$ cat src/rtl/bus_arbiter_rr.sv
// rtl/bus_arbiter_rr.sv - round-robin / fixed-priority bus arbiter with grant timeout
module bus_arbiter_rr #(
  parameter int N_MASTERS = 4,
  parameter int RR_MODE   = 1,
  parameter int TIMEOUT   = 16
) (
  input  logic                         clk,
  input  logic                         reset_n,
  input  logic [N_MASTERS-1:0]         bus_req,
  input  logic                         bus_ack,
  output logic [N_MASTERS-1:0]         bus_grant,
  output logic [$clog2(N_MASTERS)-1:0] grant_idx,
  output logic                         bus_busy,
  output logic                         timeout_pulse
);

  localparam int IDX_W = $clog2(N_MASTERS);
  localparam int CNT_W = (TIMEOUT > 1) ? $clog2(TIMEOUT) : 1;
  localparam logic [CNT_W-1:0] CNT_LAST = (TIMEOUT > 0) ? CNT_W'(TIMEOUT - 1) : '1;
  localparam logic [CNT_W-1:0] CNT_MAX  = '1;

  typedef enum logic {
    IDLE = 1'b0,
    BUSY = 1'b1
  } state_t;

  state_t               r_state;
  logic [N_MASTERS-1:0] r_grant;
  logic [IDX_W-1:0]     r_idx;
  logic [IDX_W-1:0]     r_ptr;
  logic [CNT_W-1:0]     r_cnt;
  logic                 r_tpulse;

  logic [IDX_W-1:0]     w_base;
  logic [IDX_W-1:0]     w_win;
  logic [IDX_W-1:0]     w_next_ptr;
  logic [IDX_W-1:0]     w_j;
  logic [N_MASTERS-1:0] w_win_oh;
  logic                 w_any;
  logic                 w_expire;
  int                   w_sum;

  // Scan candidates in reverse search order so the first match in search order is the last one written.
  always_comb begin
    w_any  = 1'b0;
    w_win  = '0;
    w_sum  = 0;
    w_j    = '0;
    w_base = (RR_MODE != 0) ? r_ptr : '0;
    for (int k = N_MASTERS - 1; k >= 0; k--) begin
      w_sum = int'(w_base) + k;
      if (w_sum >= N_MASTERS) w_sum = w_sum - N_MASTERS;
      w_j = IDX_W'(w_sum);
      if (bus_req[w_j]) begin
        w_any = 1'b1;
        w_win = w_j;
      end
    end
  end

  always_comb begin
    w_win_oh        = '0;
    w_win_oh[w_win] = 1'b1;
    w_next_ptr      = (int'(w_win) == N_MASTERS - 1) ? '0 : w_win + 1'b1;
  end

  assign w_expire = (TIMEOUT > 0) && (r_cnt == CNT_LAST);

  always_ff @(posedge clk) begin
    if (!reset_n) begin
      r_state  <= IDLE;
      r_grant  <= '0;
      r_idx    <= '0;
      r_ptr    <= '0;
      r_cnt    <= '0;
      r_tpulse <= 1'b0;
    end else begin
      r_tpulse <= 1'b0;
      case (r_state)
        IDLE: begin
          if (w_any) begin
            r_state <= BUSY;
            r_grant <= w_win_oh;
            r_idx   <= w_win;
            r_ptr   <= w_next_ptr;
            r_cnt   <= '0;
          end
        end
        BUSY: begin
          // Ack has priority over an expiring hold counter.
          if (bus_ack) begin
            r_cnt <= '0;
            if (w_any) begin
              r_grant <= w_win_oh;
              r_idx   <= w_win;
              r_ptr   <= w_next_ptr;
            end else begin
              r_state <= IDLE;
              r_grant <= '0;
              r_idx   <= '0;
            end
          end else if (w_expire) begin
            r_state  <= IDLE;
            r_grant  <= '0;
            r_idx    <= '0;
            r_cnt    <= '0;
            r_tpulse <= 1'b1;
          end else if (r_cnt != CNT_MAX) begin
            r_cnt <= r_cnt + 1'b1;
          end
        end
        default: begin
          r_state <= IDLE;
          r_grant <= '0;
          r_idx   <= '0;
        end
      endcase
    end
  end

  always_ff @(posedge clk) begin
    if (reset_n) assert ($onehot0(r_grant));
  end

  assign bus_grant     = r_grant;
  assign grant_idx     = r_idx;
  assign bus_busy      = (r_state == BUSY);
  assign timeout_pulse = r_tpulse;

endmodule

$ cat config.mk
export PLATFORM = asap7
export DESIGN_NAME = bus_arbiter_rr
export DESIGN_NICKNAME = d
export VERILOG_FILES = /design/src/rtl/bus_arbiter_rr.sv
export SDC_FILE = /design/constraint.sdc
export NUM_CORES = 1
export LEC_CHECK = 0
export ABC_AREA = 1
export BUFFER_PORTS_ARGS = -buffer_cell BUFx2_ASAP7_75t_R
export CAP_MARGIN = 10
export CORE_ASPECT_RATIO = 0.6
export CORE_MARGIN = 1.2
export CORE_UTILIZATION = 57
export CORNER = TC
export CTS_CLUSTER_DIAMETER = 10
export CTS_CLUSTER_SIZE = 25
export DETAILED_ROUTE_END_ITERATION = 7
export HOLD_SLACK_MARGIN = 15.0
export PLACE_DENSITY = 0.8
export REMOVE_ABC_BUFFERS = 1
export SYNTH_ARGS = -nofsm -noshare
export SYNTH_HDL_FRONTEND = slang
export SYNTH_SLANG_ARGS = --single-unit
$ cat constraint.sdc
# times in ps, capacitances in fF
create_clock -name clk -period 510 [get_ports clk]
set_input_delay 102 -clock clk [delete_from_list [all_inputs] [get_ports clk]]
set_output_delay 102 -clock clk [all_outputs]
set_load 0.5 [all_outputs]
$ cat asap7_excerpts/config.mk
# From asap7/config.mk (excerpt)
# A value set with ?= is a default, which the design's own settings replace.
export DONT_USE_CELLS          = *x1p*_ASAP7* *xp*_ASAP7*
export DONT_USE_CELLS          += SDF* ICG*
export IO_PLACER_H             ?= M4
export IO_PLACER_V             ?= M5
export MIN_ROUTING_LAYER       ?= M2
export MIN_CLK_ROUTING_LAYER   ?= M4
export MAX_ROUTING_LAYER       ?= M7
$ cat asap7_excerpts/tech.lef
# From asap7/lef/asap7_tech_1x_201209.lef (excerpt)
LAYER M2
  TYPE ROUTING ;
  DIRECTION HORIZONTAL ;
  WIDTH 0.018 ;
  PITCH 0.045 0.036 ;
END M2
LAYER M3
  TYPE ROUTING ;
  DIRECTION VERTICAL ;
  PITCH 0.036 ;
  WIDTH 0.018 ;
END M3
LAYER M4
  TYPE ROUTING ;
  DIRECTION HORIZONTAL ;
  PITCH 0.048 ;
  WIDTH 0.024 ;
END M4
LAYER M5
  TYPE ROUTING ;
  DIRECTION VERTICAL ;
  PITCH 0.048 ;
  WIDTH 0.024 ;
END M5
LAYER M6
  TYPE ROUTING ;
  DIRECTION HORIZONTAL ;
  PITCH 0.064 ;
  WIDTH 0.032 ;
END M6
LAYER M7
  TYPE ROUTING ;
  DIRECTION VERTICAL ;
  PITCH 0.064 ;
  WIDTH 0.032 ;
  TYPE ROUTING ;
  DIRECTION VERTICAL ;
END M7
# From asap7/lef/asap7sc7p5t_28_R_1x_220121a.lef (excerpt)
SITE asap7sc7p5t
  CLASS CORE ;
  SIZE 0.054 BY 0.270 ;
END asap7sc7p5t
$ cat asap7_excerpts/setRC.tcl
# From asap7/setRC.tcl (excerpt)
# Resistance in kohm and capacitance in fF, per um of wire. Final timing uses extracted values instead.
set_layer_rc -layer M2 -resistance 4.62311E-02 -capacitance 1.84542E-01
set_layer_rc -layer M3 -resistance 3.63251E-02 -capacitance 1.53955E-01
set_layer_rc -layer M4 -resistance 2.03083E-02 -capacitance 1.89434E-01
set_layer_rc -layer M5 -resistance 1.93005E-02 -capacitance 1.71593E-01
set_layer_rc -layer M6 -resistance 1.18619E-02 -capacitance 1.76146E-01
set_layer_rc -layer M7 -resistance 1.25311E-02 -capacitance 1.47030E-01
set_wire_rc -signal -resistance 3.23151E-02 -capacitance 1.73323E-01
set_wire_rc -clock -resistance 5.13971E-02 -capacitance 1.44549E-01
$ cat asap7_excerpts/cells.lib
/* Parts of the Liberty data used for synthesis and timing (excerpt, values as in the source).
   Cells: for some kinds of gate, the type with the most total area after synthesis. Some cells of
   the worst setup path after layout are included. Some of that path's arcs have their delay table,
   in full. Further tables are examples, with their first few index points only. Units and nominal
   conditions, the same in each file, are given once. Everything else is left out. */
/* asap7/lib/NLDM/asap7sc7p5t_AO_RVT_TT_nldm_211120.lib.gz */
library (asap7sc7p5t_AO_RVT_TT_nldm_211120) {
  delay_model : table_lookup;
  capacitive_load_unit (1,ff);
  leakage_power_unit : "1pW";
  time_unit : "1ps";
  voltage_unit : "1V";
  nom_temperature : 25;
  nom_voltage : 0.7;
  operating_conditions (PVT_0P7V_25C) {
    process : 1;
    temperature : 25;
    voltage : 0.7;
  }
  lu_table_template (delay_template_7x7_x1) {
    variable_1 : input_net_transition;
    variable_2 : total_output_net_capacitance;
  }
  cell (AOI21x1_ASAP7_75t_R) {
    area : 0.11664;
    leakage_power () {
      value : 126.959;
    }
    pin (Y) {
      direction : output;
      function : "(!A1 * !B) + (!A2 * !B)";
      timing () {
        related_pin : "A2";
        timing_sense : negative_unate;
        timing_type : combinational;
        cell_fall (delay_template_7x7_x1) {
          index_1 ("5, 10, 20, 40, 80, 160, 320");
          index_2 ("0.36, 0.72, 1.44, 2.88, 5.76, 11.52, 23.04");
          values ( \
            "6.73673, 7.811, 9.91174, 14.0489, 22.2616, 38.611, 71.2848", \
            "7.90629, 9.02455, 11.1392, 15.2868, 23.5011, 39.8788, 72.515", \
            "9.68339, 10.9649, 13.3614, 17.7008, 25.9404, 42.3269, 74.9015", \
            "12.2613, 13.8808, 16.7794, 21.8327, 30.7354, 47.1422, 79.8268", \
            "15.6422, 17.7701, 21.5903, 27.9274, 38.5339, 56.5924, 89.5696", \
            "19.6547, 22.5813, 27.8031, 36.315, 50.07, 71.9554, 108.557", \
            "24.397, 28.3656, 35.4219, 46.8271, 65.4933, 93.9671, 138.275" \
          );
        }
      }
    }
    pin (A1) {
      direction : input;
      capacitance : 1.11252;
    }
    pin (A2) {
      direction : input;
      capacitance : 0.963289;
    }
    pin (B) {
      direction : input;
      capacitance : 1.13437;
    }
  }
}
/* asap7/lib/NLDM/asap7sc7p5t_OA_RVT_TT_nldm_211120.lib.gz */
library (asap7sc7p5t_OA_RVT_TT_nldm_211120) {
  cell (OAI21x1_ASAP7_75t_R) {
    area : 0.11664;
    leakage_power () {
      value : 140.085;
    }
    pin (Y) {
      direction : output;
      function : "(!A1 * !A2) + (!B)";
    }
    pin (A1) {
      direction : input;
      capacitance : 1.1124;
    }
    pin (A2) {
      direction : input;
      capacitance : 0.952497;
    }
    pin (B) {
      direction : input;
      capacitance : 1.25069;
    }
  }
}
/* asap7/lib/NLDM/asap7sc7p5t_SEQ_RVT_TT_nldm_220123.lib */
library (asap7sc7p5t_SEQ_RVT_TT_nldm_220123) {
  power_lut_template (passive_power_template_7x1) {
    variable_1 : input_transition_time;
  }
  cell (DFFHQNx1_ASAP7_75t_R) {
    area : 0.2916;
    leakage_power () {
      value : 229.737;
    }
    pin (QN) {
      direction : output;
      function : "IQN";
    }
    pin (CLK) {
      direction : input;
      capacitance : 0.474736;
      internal_power () {
        when : "(!D * !QN)";
        fall_power (passive_power_template_7x1) {
          index_1 ("5, 10, 20");
          values ( \
            "0.573837, 0.570405, 0.564506" \
          );
        }
      }
    }
    pin (D) {
      direction : input;
      capacitance : 0.558822;
    }
    ff (IQN,IQNN) {
      clocked_on : "CLK";
      next_state : "!D";
    }
  }
}
/* asap7/lib/NLDM/asap7sc7p5t_SIMPLE_RVT_TT_nldm_211120.lib.gz */
library (asap7sc7p5t_SIMPLE_RVT_TT_nldm_211120) {
  lu_table_template (delay_template_7x7_x1) {
    variable_1 : input_net_transition;
    variable_2 : total_output_net_capacitance;
  }
  power_lut_template (power_template_7x7_x1) {
    variable_1 : input_transition_time;
    variable_2 : total_output_net_capacitance;
  }
  cell (AND2x4_ASAP7_75t_R) {
    area : 0.1458;
    pin (Y) {
      direction : output;
      function : "(A * B)";
      timing () {
        related_pin : "B";
        timing_sense : positive_unate;
        timing_type : combinational;
        cell_fall (delay_template_7x7_x1) {
          index_1 ("5, 10, 20, 40, 80, 160, 320");
          index_2 ("2.88, 5.76, 11.52, 23.04, 46.08, 92.16, 184.32");
          values ( \
            "18.3162, 21.3482, 26.6195, 36.3017, 55.1706, 92.8013, 167.824", \
            "19.9531, 23.0185, 28.2811, 37.9827, 56.8738, 94.4759, 169.524", \
            "23.5853, 26.6441, 31.7598, 41.4438, 60.4536, 98.0235, 173.079", \
            "29.9107, 33.0329, 38.357, 48.0821, 66.9339, 104.49, 179.53", \
            "38.7101, 42.114, 47.6299, 57.5061, 76.3985, 113.999, 188.973", \
            "51.1006, 54.7865, 60.7765, 70.838, 89.8479, 127.557, 202.445", \
            "68.4431, 72.7594, 79.2852, 89.8106, 108.917, 146.392, 221.453" \
          );
        }
      }
    }
    pin (A) {
      direction : input;
      capacitance : 1.02282;
    }
    pin (B) {
      direction : input;
      capacitance : 0.986417;
    }
  }
  cell (NAND2x1_ASAP7_75t_R) {
    area : 0.08748;
    leakage_power () {
      value : 91.2355;
    }
    pin (Y) {
      direction : output;
      function : "(!A) + (!B)";
      internal_power () {
        related_pin : "B";
        rise_power (power_template_7x7_x1) {
          index_1 ("5, 10");
          index_2 ("0.72, 1.44, 2.88");
          values ( \
            "0.193895, 0.201608, 0.207855", \
            "0.186267, 0.19231, 0.1993" \
          );
        }
      }
    }
    pin (A) {
      direction : input;
      capacitance : 0.990183;
    }
    pin (B) {
      direction : input;
      capacitance : 0.990331;
    }
  }
  cell (NOR2x2_ASAP7_75t_R) {
    area : 0.1458;
    pin (Y) {
      direction : output;
      function : "(!A * !B)";
      timing () {
        related_pin : "A";
        timing_sense : negative_unate;
        timing_type : combinational;
        cell_rise (delay_template_7x7_x1) {
          index_1 ("5, 10, 20, 40, 80, 160, 320");
          index_2 ("1.44, 2.88, 5.76, 11.52, 23.04, 46.08, 92.16");
          values ( \
            "9.42473, 12.3153, 18.0024, 29.2776, 51.7681, 96.7169, 186.599", \
            "10.9319, 13.8412, 19.5567, 30.8409, 53.3391, 98.3042, 188.183", \
            "13.3093, 16.5588, 22.3175, 33.6461, 56.1678, 101.148, 191.059", \
            "16.4824, 20.3832, 27.1956, 38.9716, 61.5099, 106.616, 196.553", \
            "20.5685, 25.7308, 34.2541, 48.2989, 72.3096, 117.356, 207.345", \
            "25.0246, 32.1889, 43.6669, 61.4673, 90.4907, 138.681, 228.939", \
            "29.5983, 39.4457, 55.1439, 79.2723, 115.73, 174.693, 270.315" \
          );
        }
      }
    }
    pin (A) {
      direction : input;
      capacitance : 1.93079;
    }
    pin (B) {
      direction : input;
      capacitance : 2.05083;
    }
  }
}
; The excerpt's cells in the synthesized netlist
[synth_cells_by_type]
columns = lib_cell, count, area_um2
row1 = DFFHQNx1, 14, 4.082
row2 = NAND2x1, 31, 2.712
row3 = AOI21x1, 14, 1.633
row4 = OAI21x1, 13, 1.516
row5 = NOR2x2, 7, 1.021
row6 = AND2x4, 1, 0.146
row7 = types not in the excerpt (17), 62, 5.409
row8 = total, 142, 16.519

; Slew, load and delay along the final worst setup path
; Loads are pin plus wire capacitance. Wire resistance can move a delay away from a plain table lookup.
[layout_path_start]
path_kind = reg-to-reg
launch_clock_arrival_ps = 42.1
[layout_path_arcs]
columns = lib_cell, arc, edge_in_out, wire_delay_in_ps, input_transition_ps, fanout, output_load_fF, cell_delay_ps, out_arrival_ps
row1 = DFFHQNx1, CLK -> QN, rise -> fall, 0.0, 25.0, 16, 17.92, 118.4, 160.5
row2 = INVx2, A -> Y, fall -> rise, 2.9, 139.5, 6, 7.58, 54.8, 218.2
row3 = NAND2x1, B -> Y, rise -> fall, 0.3, 67.4, 2, 1.84, 22.1, 240.6
row4 = AOI21x1, A2 -> Y, fall -> rise, 0.3, 27.5, 3, 2.89, 24.6, 265.5
row5 = NOR2x1, A -> Y, rise -> fall, 0.3, 45.0, 2, 1.91, 25.0, 290.8
row6 = INVx1, A -> Y, fall -> rise, 0.1, 25.9, 1, 1.14, 15.2, 306.0
row7 = AOI21x1, A1 -> Y, rise -> fall, 0.1, 17.1, 1, 1.23, 13.2, 319.3
row8 = NAND2x1, B -> Y, fall -> rise, 0.1, 14.9, 3, 2.70, 20.0, 339.5
row9 = AOI21x1, A2 -> Y, rise -> fall, 0.1, 32.3, 4, 4.32, 24.4, 364.0
row10 = AND2x4, B -> Y, fall -> fall, 0.3, 35.9, 1, 2.11, 27.7, 392.0
row11 = NOR2x2, A -> Y, fall -> rise, 0.2, 9.3, 1, 0.71, 9.2, 401.5
[layout_path_end]
arrival_ps = 401.5
required_ps = 541.7
slack_ps = 140.1

==> summary.md <==
| Metric | Value |
|---|---|
| Yosys reg bits | `14` |
| Per-cell routed wire length | `1.48 um` |
| Post-synthesis sequential area ratio | `0.247` |
| # hold bufs at CTS | `0` |
| Ys flop type | `DFFHQNx1` |
| Fmax | `2700 MHz` |
| CTS tree | `built` |
| Final hold vios | `0` |
| Largest net degree at the start of global routing | `17` |
| Post CTS Setup Buffer Count | `0` |
| GR Util All Layers | `0.0600` |
| Yosys top cell area share | `0.247` |
| DP Area | `17.7 um^2` |
| CTS resizes | `0` |
| Crit path cell chain | `INVx2 > NAND2x1 > AOI21x1 > NOR2x1 > INVx1 > AOI21x1 > NAND2x1 > AOI21x1 > AND2x4 > NOR2x2` |
| Minimum clock period after layout | `370 ps` |
| DRT iter0 DRCs | `8` |
| Ys async rst share | `0` |
| Critical-path top delay cell | `DFFHQNx1` |
| Synth top area cells | `DFFHQNx1 (25%), NAND2x1 (16%), AOI21x1 (9.9%)` |
| Total Routed Length | `273 um` |
| Ant diodes | `0` |
| Filler cell count | `154` |
| Layout cell share with drive strength beyond 1 | `0.250` |
| Power, Total | `255 uW` |
| Global-route wire length before repair | `458 um` |
| Unique cell type count in the Yosys netlist | `23` |
| Starting Density | `0.637` |
| Worst min path class | `reg -> reg` |
| Die ar. | `61.4 um^2` |
| DIE WIDTH | `roughly 9.3 um` |
| Cells after Synth | `142` |
| Netlist Area Pre-Place | `~17 um^2` |
| Crit-path max cell delay | `118 ps` |
| P_leak | `0.0137 uW` |
| Gpl congestion | `between 0.5 and 0.6` |
| H-tree depth | `1` |
| Setup TNS | `0 ps` |
| Final setup viols | `0` |
| Arrival time worst endpoint | `402 ps` |
| Rel. slew slack | `0.460` |
| Crit start category | `flip-flop` |
| YS warnings | `1` |
| CP max FO | `16` |
| Sink Count | `14` |
| Worst-Margin Slew | `173 ps` |
| Max Clock Skew | `3.23 ps` |
| Gr ovfl total | `0` |
| Critical path type | `reg -> reg` |
| Initial DRT Pass Iterations | `2` |
| Site row count | `14` |
| Core footprint | `25.9 um^2` |
| Top-count cell post-synth | `NAND2x1` |
| Final instance area | `18.1 um^2` |
| Cell mode on critical path | `AOI21x1` |
| Max VDD drop | `0.00275 V` |
| Final net count | `164` |
| RSZ-0062 raised after global routing | `no` |
| Status | `finished clean` |
| Post-DP HPWL | `239 um` |
| Avg Cell Area, Syn | `0.116 um^2` |
| Largest area contributor in the netlist | `DFFHQNx1` |
| Clock buffer count from CTS | `3` |
| Maxcap violations | `0` |
| Area growth syn-to-layout | `9.36%` |
| Antenna-violating nets left | `0` |
| Worst-Skew Late Latency | `between 40 and 50 ps` |
| Io pins | `15` |
| Die height | `6.57 um` |
| Port Buf Inserts | `14` |
| Worst EP required | `542 ps` |
| CP endpoint kind | `flip-flop` |
| Vias | `1,098` |
| Vias per cell | `5.97` |
| Final Max Slew Viols | `0` |
| Clock transition at path regs | `26 ps` |
| Period utilisation layout | `0.725` |
| Synth cell count leaders | `NAND2x1 (31), INVx1 (21), AOI21x1 (14), DFFHQNx1 (14)` |
| Number of global-route vias before repair | `1,008` |
| Power per cell area | `14,100 nW/um^2` |
| DR DRC count | `0` |
| Clock Tree Buf Depth | `2` |
| Root buf cell | `BUFx2` |
[final cells by class]
class                           instances  area, um^2  share of cell area
Clock buffer                            4       0.335              0.0186
Timing Repair Buffer                   14        1.02              0.0565
Sequential cell                        14        4.08               0.226
Inverter                               24        1.15              0.0638
Tap cell                               28       0.816              0.0452
Multi-Input combinational cell        100        10.7               0.590
[layout by cell type, fill, tap and decap left out, drive strengths merged]
master  instances
NAND2          34
INV            24
NOR2           20
BUF            18
AOI21          14
DFFHQN         14
OAI21          13
AO21            5
AND2            5
AND3            3
NAND3           2
AND4            1
OA211           1
XOR2            1
AOI211          1
[per-layer routing]
metal  wire length (um)  vias up  part of all wire  global-route usage
M2                  127      561              0.47               0.157
M7                    0        -                 0                   0
M6                    0        0                 0                   0
M4                   31        8              0.11              0.0298
M1                    -      467                 -                   -
M3                  107       62              0.39              0.0954
M5                    5        0             0.018              0.0108
[kinds of logic after synthesis]
family	count (synthesis)	synth area share
simple gates	65	0.401
flops	14	0.247
compound gates	34	0.235
buf+inv	28	0.108
xor+xnor	1	0.00971
[where the power goes]
group / internal, uW / switching, uW
combinational: 61.3 / 109
sequential: 50.1 / 13.9
clock: 9.61 / 10.6
[registers in the layout (all words and copies together) (netlist names)]
| signal | flops |
|---|---|
| bus_grant | 4 |
| r_cnt | 4 |
| r_ptr | 2 |
| bus_busy | 1 |
| grant_idx | 2 |
| timeout_pulse | 1 |
[critical path: cells and delay by family (launching register included)]
family / cells / cell delay, ps
flops: 1 / 118
simple gates: 5 / 104
buf+inv: 2 / 70
compound gates: 3 / 62
[path summary, 6_finish.rpt]
path	slack, ps	to	depth (start not counted)	from
min reg2reg	66	timeout_pulse	2	r_cnt[3]
max reg2reg	140	r_ptr[1]	10	r_ptr[0]
min	66	timeout_pulse	2	r_cnt[3]
max	140	r_ptr[1]	10	r_ptr[0]
[per-stage QoR]
step / util / hold slack, ps / cells / setup WS, ps
2_1_floorplan: - / 61.5 / 138 / 165
3_3_place_gp: 0.684 / 64.2 / 180 / 152
3_5_place_dp: 0.684 / 66.5 / 180 / 140
4_1_cts: 0.697 / 65.9 / 184 / 142
5_1_grt: 0.697 / 68.7 / 184 / 121
6_report: 0.697 / 65.7 / 184 / 140
(Power assumes the default switching activity.)
